### src/rtl/fpu_result_collector.sv
// fpu_result_collector
// Collects results from one add_sub and one mul FPU through their
// v_o/z_o/yumi_i handshakes. Both sources share one round-robin arbiter.
// Each result is tagged with its source and its exception flags, buffered
// in a small FIFO, and presented on a single valid/ready output stream.
// A saturating counter tracks how many buffered results raised exceptions.
//
// Optional build macro: FPU_COLLECT_NAN_CANON_EN
//   When defined, a result whose invalid flag is set is stored as the
//   canonical quiet NaN instead of the value the FPU produced.
//   The flags and the exception counter are not affected.
module fpu_result_collector #(
    parameter int E_P   = 8,
    parameter int M_P   = 23,
    parameter int DEPTH = 4,
    localparam int W     = E_P + M_P + 1,
    localparam int CNT_W = $clog2(DEPTH + 1)
) (
    input  logic             clk_i,
    input  logic             reset_n_i,
    input  logic             add_v_i,
    input  logic [W-1:0]     add_z_i,
    input  logic [3:0]       add_flags_i,
    output logic             add_yumi_o,
    input  logic             mul_v_i,
    input  logic [W-1:0]     mul_z_i,
    input  logic [3:0]       mul_flags_i,
    output logic             mul_yumi_o,
    output logic             v_o,
    output logic [W-1:0]     z_o,
    output logic             src_o,
    output logic [3:0]       flags_o,
    input  logic             ready_i,
    output logic [CNT_W-1:0] count_o,
    output logic [15:0]      err_cnt_o
);

    localparam int PTR_W = (DEPTH > 1) ? $clog2(DEPTH) : 1;
    localparam int ENT_W = W + 5;   // {src, flags[3:0], z}
    localparam logic [W-1:0] QNAN = {1'b0, {E_P{1'b1}}, 1'b1, {(M_P-1){1'b0}}};

    logic [ENT_W-1:0] r_mem [DEPTH];
    logic [PTR_W-1:0] r_wr_ptr;
    logic [PTR_W-1:0] r_rd_ptr;
    logic [CNT_W-1:0] r_count;
    logic [15:0]      r_err_cnt;
    logic             r_prefer_mul;   // 0: add wins a tie, 1: mul wins a tie

    logic             w_space;
    logic             w_add_yumi;
    logic             w_mul_yumi;
    logic             w_push;
    logic             w_pop;
    logic [3:0]       w_flags;
    logic [W-1:0]     w_z_raw;
    logic [W-1:0]     w_z;
    logic [ENT_W-1:0] w_push_entry;
    logic [ENT_W-1:0] w_rd_entry;

    // Space is judged on registered occupancy. A pop in the same cycle
    // therefore never opens a slot for a new push.
    assign w_space = (r_count < CNT_W'(DEPTH));

    // Round-robin grant. At most one yumi is asserted, and a yumi is only
    // asserted with its valid. Reset forces both low at once, because the
    // FPUs must not dequeue while the collector is being cleared.
    always_comb begin
        w_add_yumi = 1'b0;
        w_mul_yumi = 1'b0;
        if (reset_n_i && w_space) begin
            if (add_v_i && mul_v_i) begin
                w_mul_yumi = r_prefer_mul;
                w_add_yumi = ~r_prefer_mul;
            end else begin
                w_add_yumi = add_v_i;
                w_mul_yumi = mul_v_i;
            end
        end
    end

    assign add_yumi_o = w_add_yumi;
    assign mul_yumi_o = w_mul_yumi;
    assign w_push     = w_add_yumi | w_mul_yumi;
    assign w_pop      = (r_count != '0) & ready_i;

    assign w_flags = w_mul_yumi ? mul_flags_i : add_flags_i;
    assign w_z_raw = w_mul_yumi ? mul_z_i     : add_z_i;

`ifdef FPU_COLLECT_NAN_CANON_EN
    assign w_z = w_flags[2] ? QNAN : w_z_raw;
`else
    assign w_z = w_z_raw;
`endif

    assign w_push_entry = {w_mul_yumi, w_flags, w_z};

    // FIFO storage. Entries reset to zero so that the output fields read 0
    // while the collector is held in reset.
    generate
        for (genvar gi = 0; gi < DEPTH; gi++) begin : g_mem
            always_ff @(posedge clk_i or negedge reset_n_i) begin
                if (!reset_n_i)
                    r_mem[gi] <= '0;
                else if (w_push && (r_wr_ptr == PTR_W'(gi)))
                    r_mem[gi] <= w_push_entry;
            end
        end
    endgenerate

    // Pointers, occupancy and the arbiter's tie-break state.
    always_ff @(posedge clk_i or negedge reset_n_i) begin
        if (!reset_n_i) begin
            r_wr_ptr     <= '0;
            r_rd_ptr     <= '0;
            r_count      <= '0;
            r_prefer_mul <= 1'b0;
        end else begin
            if (w_push)
                r_wr_ptr <= r_wr_ptr + PTR_W'(1);
            if (w_pop)
                r_rd_ptr <= r_rd_ptr + PTR_W'(1);
            case ({w_push, w_pop})
                2'b10:   r_count <= r_count + CNT_W'(1);
                2'b01:   r_count <= r_count - CNT_W'(1);
                default: r_count <= r_count;
            endcase
            // The tie-break flips only on a real grant, toward the other source.
            if (w_push)
                r_prefer_mul <= w_add_yumi;
        end
    end

    // Saturating count of pushed results that carry any exception flag.
    always_ff @(posedge clk_i or negedge reset_n_i) begin
        if (!reset_n_i)
            r_err_cnt <= '0;
        else if (w_push && (w_flags != 4'b0000) && (r_err_cnt != 16'hFFFF))
            r_err_cnt <= r_err_cnt + 16'd1;
    end

    assign w_rd_entry = r_mem[r_rd_ptr];
    assign v_o        = (r_count != '0);
    assign z_o        = w_rd_entry[W-1:0];
    assign flags_o    = w_rd_entry[W+3:W];
    assign src_o      = w_rd_entry[W+4];
    assign count_o    = r_count;
    assign err_cnt_o  = r_err_cnt;

endmodule
### config.mk
export PLATFORM = asap7
export DESIGN_NAME = fpu_result_collector
export DESIGN_NICKNAME = d
export VERILOG_FILES = /design/src/rtl/fpu_result_collector.sv
export SDC_FILE = /design/constraint.sdc
export NUM_CORES = 1
export LEC_CHECK = 0
export BUFFER_PORTS_ARGS = -buffer_cell BUFx2_ASAP7_75t_R
export CORE_MARGIN = 0.5
export CORE_UTILIZATION = 59
export CORNER = TC
export CTS_CLUSTER_SIZE = 16
export DETAILED_ROUTE_END_ITERATION = 6
export PLACE_DENSITY = 0.84
export SYNTH_ARGS = -nofsm -noshare
export SYNTH_HDL_FRONTEND = slang
export SYNTH_SLANG_ARGS = --single-unit
### constraint.sdc
# times in ps, capacitances in fF
create_clock -name clk_i -period 420 [get_ports clk_i]
set_input_delay 63 -clock clk_i [delete_from_list [all_inputs] [get_ports clk_i]]
set_output_delay 63 -clock clk_i [all_outputs]
set_load 5 [all_outputs]
* Word level (Yosys, flattened, before mapping)
Cells that the tools add are included.
** Operators by class
- Multiplexer cells :: 10
- Bitwise operators :: 4
- Magnitude comparators :: 2
- Add/subtract/negate cells :: 5
- Reductions and logical operators :: 12
- Eq/ne operators :: 6
** Operators by type and width (count)
- binary-select mux 37 bit (select 2 bit) :: 1
- two-way mux 37 bit :: 2
- two-way mux 32 bit :: 1
- adder 16 x 1 -> 16 bit, second input constant :: 1
- inequality test 16 bit, second input constant :: 1
- logical AND 1 bit :: 8
- == test 2 bit, second input constant :: 3
- case mux 3 bit (2 select lines) :: 1
- adder 2 x 1 -> 2 bit, second input constant :: 2
- == test 2 x 1 -> 1 bit, second input constant :: 2
- two-way mux 1 bit :: 4
- two-way mux 4 bit :: 1
- nonzero test 4 bit :: 1
- adder 3 x 1 -> 3 bit, second input constant :: 1
- >= comparator 3 bit, second input constant :: 1
- < comparator 3 bit, second input constant :: 1
- inverter 2 -> 3 bit :: 1
- nonzero test 3 bit :: 1
- subtractor 3 x 1 -> 3 bit, second input constant :: 1
- logical NOT 2 bit :: 1
- nonzero test 2 bit :: 1
- bitwise AND 1 bit :: 1
- inverter 1 bit :: 1
- OR 1 bit :: 1
** Word-level totals
- Register bits after elaboration :: 172
- Word-level logic and storage cells :: 48
- Input port bits :: 77

* Longest topological paths before layout
Gate-level depths: netlist of run 1.
- Depth in word-level cells :: 7
- Depth in mapped cells :: 8
- Gate-level depth less buffers :: 6

* Worst setup path before layout of run 1
Ideal clock, no wire load.
- Path type :: reg2reg
- Start :: reg r_err_cnt[0], in the netlist err_cnt_o[0]
- End :: reg r_err_cnt[15], in the netlist err_cnt_o[15]
- Path buffers :: 0
- Period minus slack after synthesis :: 303.7 ps
- Path slack :: 116.3 ps
- Arrival :: 277.0 ps
- Cell stages (with the launch flop) :: 6
- Setup time :: 26.7 ps
- Path through :: DFFASRHQNx1 OR5x1 OR4x1 OR5x1 OR4x1 NAND2x1
** On the way
- Longest elaborated chain between the ends :: 2
- Elaborated cells on any way between the ends :: 3
- Classes of those cells :: add/sub: 1; eq/ne: 1; reduce/logical: 1
** Ends and longest elaborated chain
- start, declared :: RTL line 46 : logic [15:0] r_err_cnt;
- start signal, assigned :: RTL line 138 : r_err_cnt <= r_err_cnt + 16'd1;
- parallel branches: the longest is 2 deep, another holds adder 16 x 1 -> 16 bit
Parallel ways; which one is timed is not known.
A chain may end at the register's enable or synchronous reset.

* Final worst setup path of run 1
- Start :: reg r_rd_ptr[0]
- End :: out z_o[14]
** On the way
- Longest elaborated chain between the ends :: 4
** Ends and longest elaborated chain
- start, declared :: RTL line 44 : logic [PTR_W-1:0] r_rd_ptr;
- start signal, assigned :: RTL line 121 : r_rd_ptr <= r_rd_ptr + PTR_W'(1);
- inverter 2 -> 3 bit (not written as such) :: RTL line 141 : assign w_rd_entry = r_mem[r_rd_ptr];
- binary-select mux 37 bit (select 2 bit) :: RTL line 141
- two-way mux 37 bit (not written as such) (2 in a row) :: RTL line 141
- end, declared :: RTL line 30 : output logic [W-1:0] z_o,
No other way between the ends. The select of a mux whose other input is x is not followed.

==> results_dict.tcl, run 1 <==
set metrics [dict create \
    via_count 9433 \
    core_um2 231.1 \
    cts.path.max_buffers 2 \
    drt-vias-per-instance 6.826 \
    final.setup.tns_ps 0 \
    p_comb_share_pct 53.7 \
    yosys.area.top_type "DFFASRHQNx1" \
    portBuffers 135 \
    ys_ff_latch 172 \
    clkPwrFrac_pct 13.8 \
    worstMarginPinSlew_ps 299.3 \
    postSynthCellCount 980 \
    ios 136 \
    synth_most_common_cell "AOI21x1" \
    cts_buffers 17 \
    final_core_util_pct 70.22 \
    antenna_left 0 \
    row_count 56 \
    placedCellCount 1348 \
    cts.htree.levels 4 \
    antenna_cells 0 \
    wl_per_cell_um 1.884 \
    avgSynthCellArea_um2 0.1418 \
    fin_crit_ps 418.6 \
    setup_viol 0 \
    multiInputGateArea_um2 64.68 \
    grt.overflow.total 0 \
    p_leak_nw 107.3 \
    max_freq_mhz 2389 \
    wirelength_um 2603 \
    grt_usage_pct 12.37 \
    dp_hpwl_um 1695 \
    yosys.cell_types.count 20 \
    endpoint_kind "primary output" \
    seqPwrFrac_pct 32.5 \
    ys.flop_type "DFFASRHQNx1" \
    design_area_um2 162.2 \
    seq_area_um2 65.20 \
    ys_top_cells_by_count "AOI21x1, DFFASRHQNx1, AND2x2, NOR2x1, INVx1" \
    grt_max_degree 125 \
    die_w_um 16.34 \
    fin_cells 1382 \
    maxCapViolCount 0 \
    hold_viol_final 0 \
    reg2reg_slack_ps 87 \
    cts.sink_count 172 \
    wl_m4_um 286 \
    syn_area_um2 138.9 \
    cts-root-buf "BUFx4" \
    nFillCells 1168 \
    yosys-top-cells-area "DFFASRHQNx1, AOI21x1, AND2x2, NOR2x1, AO21x1" \
    start_kind "register" \
    area_growth_pct 16.79 \
    switching_share_pct 41.68 \
    drtIter0Drc 175 \
    placed_area_um2 156.6 \
    cts_setup_buffers 0 \
    wl_m3_um 1369 \
    p_sw_mw 1.205 \
    skew_ps 5.668 \
    ir_drop_uv 7431 \
    clock_latency_ps 86 \
    crit_arrival_ps 356 \
    fin_crit_sh_pct 99.66 \
    ys_async_sr_fraction_pct 100.0 \
    hold_path_class "input port to register" \
    p_per_area_nw_per_um2 17820 \
    synth_warnings 1 \
    rsz0062_at_grt "false" \
    drc 0 \
    drive_above_1_share_pct 29.29 \
    tritoncts "built" \
    m2Wirelength_um 889 \
    cp_max_fo 124 \
    seq_area_frac_synth_pct 46.94 \
    gp_congestion 0.5457 \
    grt_pass1_vias 9062 \
    grt_pass1_wl_um 4238 \
    relSlewSlack_pct 6.464 \
    drt_first_pass_iters 4 \
    fp.dieH_um 16.34 \
    start_util_pct 60.12 \
    die-area_um2 267.1 \
    outcome "complete, no violations" \
    slew_viol_final 0 \
    critPathKind "register to primary output" \
    synth_top_area_share_pct 46.94 \
    intPower_mw 1.686 \
    worst_ep_required_time_ps 357 \
    path_clk_slew_ps 18 \
    layout.nets 1334 \
]
-- power groups by stage --
stage          Combinational [mW]  Clock (mW)  Sequential, mW
2_1_floorplan                1.31           0           0.933
3_3_place_gp                 1.53           0           0.943
3_5_place_dp                 1.54           0           0.948
4_1_cts                      1.55       0.402           0.937
5_1_grt                      1.62       0.417           0.950
6_report                     1.55       0.399           0.940
-- registers in the layout, summed over array words and instances, names as in the netlist --
signal        count
r_prefer_mul      1
r_rd_ptr          2
r_mem           148
err_cnt_o        16
r_wr_ptr          2
count_o           3
-- worst paths after layout --
path	from	end	cells after the start
max in group asynchronous	reset_n_i	r_mem[107]$_DFFE_PN0P_	3
setup reg to reg	count_o[2]$_DFFE_PN0P_	r_mem[93]$_DFFE_PN0P_	6
hold / removal	ready_i	count_o[2]$_DFFE_PN0P_	3
min in group asynchronous	reset_n_i	err_cnt_o[0]$_DFFE_PN0P_	3
setup / recovery	r_rd_ptr[0]$_DFFE_PN0P_	z_o[14]	5
hold reg to reg	err_cnt_o[15]$_DFFE_PN0P_	err_cnt_o[15]$_DFFE_PN0P_	1
-- repair_timing --
| item | in CTS | in global routing |
|---|---|---|
| resized for setup | 0 | 8 |
| hold buffers | 2 | 0 |
| endpoints found under the setup margin | 0 | 11 |
| endpoints found under the hold margin | 13 | 0 |
-- metal layers --
| metal | share of wire (%) | vias to the layer above | GRT usage (%) |
|---|---|---|---|
| M7 | 0 | - | 0 |
| M6 | 0 | 0 | 0 |
| M5 | 2.2 | 0 | 2.248 |
| M4 | 11 | 92 | 2.513 |
| M3 | 53 | 606 | 26.67 |
| M2 | 34 | 5163 | 29.11 |
| M1 | - | 3572 | - |
-- cell usage in the layout (no fill, tap or decap), drive strengths merged, types with 13 or more instances in the layout --
cell       count
BUF          176
INV          110
AND2         113
OR3           20
TIEHI        172
DFFASRHQN    172
NOR2         113
AO21          80
AOI21        180
XNOR2         20
OA211         39
OR4           13
NAND2         43
-- worst max-delay path: stages (launching register included) --
cell and delay [ps]:
DFFASRHQNx1 72, BUFx16f 40, NAND2x1 36, OA211x2 32, AO21x1 17, BUFx2 28
-- final cells by class --
cell class,instances,area share [%]
tie cells,172,4.637
clock inverters,11,0.6290
flip-flops and latches,172,40.19
repair buffers,155,7.513
well taps,112,2.013
clock buffers,21,2.480
inverters,99,2.678
multi-input cells,640,39.86
-- cells by family after synthesis --
kind of cell | count (synthesis) | synth area share [%]
AO/OA/AOI/OAI | 305 | 23.93
other | 1 | 0.03149
XOR/XNOR | 21 | 2.424
AND/OR/NAND/NOR | 314 | 19.99
flip-flops | 172 | 46.94
buffers and inverters | 167 | 6.686
-- per-stage QoR --
stage          hold WS [ps]  setup WS [ps]  power, mW
2_1_floorplan         41.84          116.3      2.243
3_3_place_gp          59.54          85.16      2.471
3_5_place_dp          60.52          81.44      2.492
4_1_cts               9.792          14.31      2.889
5_1_grt               7.333          3.632      2.992
6_report              11.88          1.416      2.891
Note: power is estimated with default switching activity, not from simulation.
==> run 2, diff against run 1 <==
--- a/config.mk
+++ b/config.mk
@@ -9,6 +9,7 @@
 export CORE_MARGIN = 0.5
 export CORE_UTILIZATION = 59
 export CORNER = TC
+export CTS_BUF_LIST = BUFx8_ASAP7_75t_R BUFx16f_ASAP7_75t_R
 export CTS_CLUSTER_SIZE = 16
 export DETAILED_ROUTE_END_ITERATION = 6
 export PLACE_DENSITY = 0.84
==> run 2 against run 1 <==
Effect of this change: clock skew up 0.18 ps; sequential cell count unchanged; global-route usage about the same; first-iteration DRC count increased by 20%; worst setup slack gained 1.5 ps; non-clock buffer count stayed put; die area unchanged; highest routed layer unchanged; sequential share of layout area is 0.30 points lower; cell count is the same; hold slack gained 8.4 ps; combinational power about the same; utilization up 0.52 points.
==> results_dict.tcl, run 2 (synthesis results as in run 1) <==
set metrics [dict create \
    min_delay_worst_endpoint "count_o[2]$_DFFE_PN0P_" \
    grt_max_degree 125 \
    ctsResizeCount 0 \
    p_leak_nw 109.6 \
    final.setup.tns_ps 0 \
    max_freq_mhz 2397 \
    worstMarginPinSlew_ps 278.2 \
    multiInputGateArea_um2 64.39 \
    relSlewSlack_pct 13.08 \
    cts-root-buf "BUFx8" \
    core_um2 231.1 \
    rsz0062_at_grt "false" \
    p_per_area_nw_per_um2 18270 \
    hold_path_class "input port to register" \
    ir_drop_uv 7574 \
    switching_share_pct 40.89 \
    setup_viol 0 \
    top_register "r_mem" \
    cts_buffers 17 \
    antenna_left 0 \
    grt_usage_pct 12.36 \
    final_cell_mix "AOI21x1, DFFASRHQNx1, TIEHIx1" \
    fin_crit_sh_pct 99.32 \
    crit_arrival_ps 354 \
    die-area_um2 267.1 \
    cts.sink_count 172 \
    tritoncts "built" \
    via_count 9410 \
    grt_pass1_wl_um 4241 \
    intPower_mw 1.765 \
    hold_viol_final 0 \
    drt_first_pass_iters 3 \
    final_core_util_pct 70.74 \
    fin_crit_ps 417.1 \
    area_growth_pct 17.66 \
    grt.overflow.total 0 \
    r2r_end "r_mem[92]$_DFFE_PN0P_" \
    reg2reg_from "count_o[2]$_DFFE_PN0P_" \
    cts_setup_buffers 0 \
    start_util_pct 60.12 \
    dp_hpwl_um 1695 \
    fp.dieH_um 16.34 \
    total_power_mw 2.986 \
    drtIter0Drc 210 \
    row_count 56 \
    cp_max_fo 124 \
    clkPwrFrac_pct 16.8 \
    gp_congestion 0.5457 \
    ios 136 \
    ctsHoldBuffers 2 \
    final_common_cell "AOI21x1" \
    drive_above_1_share_pct 28.82 \
    wirelength_um 2610 \
    outcome "complete, no violations" \
    p_sw_mw 1.221 \
    hold_depth 3 \
    drc 0 \
    slew_viol_final 0 \
    cts.htree.levels 4 \
    worst_ep_required_time_ps 357 \
    maxCapViolCount 0 \
    antenna_cells 0 \
    critPathKind "register to primary output" \
    r2r.worst_path.cells 6 \
    grt_pass1_vias 9112 \
    layout.nets 1334 \
    reg2reg_slack_ps 86 \
    seq_area_um2 65.20 \
    worstHoldStart "ready_i" \
    cts.path.max_buffers 2 \
    drt-vias-per-instance 6.809 \
    skew_ps 5.847 \
    start_kind "register" \
    nFillCells 1154 \
    wl_per_cell_um 1.889 \
    die_w_um 16.34 \
    path_clk_slew_ps 14 \
    clock_latency_ps 78 \
    seqPwrFrac_pct 31.4 \
    endpoint_kind "primary output" \
    portBuffers 135 \
    largest_reg_flops 148 \
    p_comb_share_pct 51.7 \
]
## run 2: stage by stage
stage | hold WS (ps) | cell area [um2] | cells | worst slack (ps)
3_3_place_gp | 59.54 | 156.6 | 1348 | 85.16
2_1_floorplan | 41.84 | 146.4 | 1151 | 116.3
4_1_cts | 16.10 | 163.5 | 1382 | 19.40
5_1_grt | 17.78 | 163.5 | 1382 | 7.409
6_report | 20.29 | 163.5 | 1382 | 2.874
3_5_place_dp | 60.52 | 156.6 | 1348 | 81.44
## run 2: layout make-up
cell class,count,share of cell area (%)
Clock buffer,18,3.354
Tap cell,112,1.998
Timing Repair Buffer,155,7.386
Clock inverter,14,0.7225
Sequential cell,172,39.89
Multi-Input combinational cell,640,39.39
Tie cell,172,4.603
Inverter,99,2.658
## run 2: worst max path at each step
stage / from / to / slack (ps) / cells past startpoint
floorplan: err_cnt_o[0]$_DFFE_PN0P_ / err_cnt_o[15]$_DFFE_PN0P_ / 116 / 5
global placement: reset_n_i / r_mem[63]$_DFFE_PN0P_ / 85 / 8
detailed placement: reset_n_i / r_mem[93]$_DFFE_PN0P_ / 81 / 8
CTS: r_rd_ptr[0]$_DFFE_PN0P_ / z_o[20] / 19 / 5
global route: r_rd_ptr[0]$_DFFE_PN0P_ / z_o[24] / 7 / 5
finish: r_rd_ptr[0]$_DFFE_PN0P_ / z_o[12] / 3 / 5
## run 2: critical path, cell delays in order, from the launching register on
cell and delay (ps):
DFFASRHQNx1 64, BUFx10 51, NAND2x1 38, OA211x2 32
AO21x1 17, BUFx2 28
## run 2: metal layers
layer / global-route usage (%) / wire length (um) / up-vias
M4: 2.158 / 276 / 95
M5: 2.661 / 61 / 0
M3: 26.79 / 1379 / 594
M2: 28.91 / 892 / 5149
M7: 0 / 0 / -
M6: 0 / 0 / 0
M1: - / - / 3572
## run 2: power by group through the flow
stage          combinational (mW)  sequential [mW]  clock (mW)
6_report                     1.55            0.939       0.502
5_1_grt                      1.62            0.949       0.521
4_1_cts                      1.55            0.939       0.506
3_5_place_dp                 1.54            0.948           0
3_3_place_gp                 1.53            0.943           0
2_1_floorplan                1.31            0.933           0
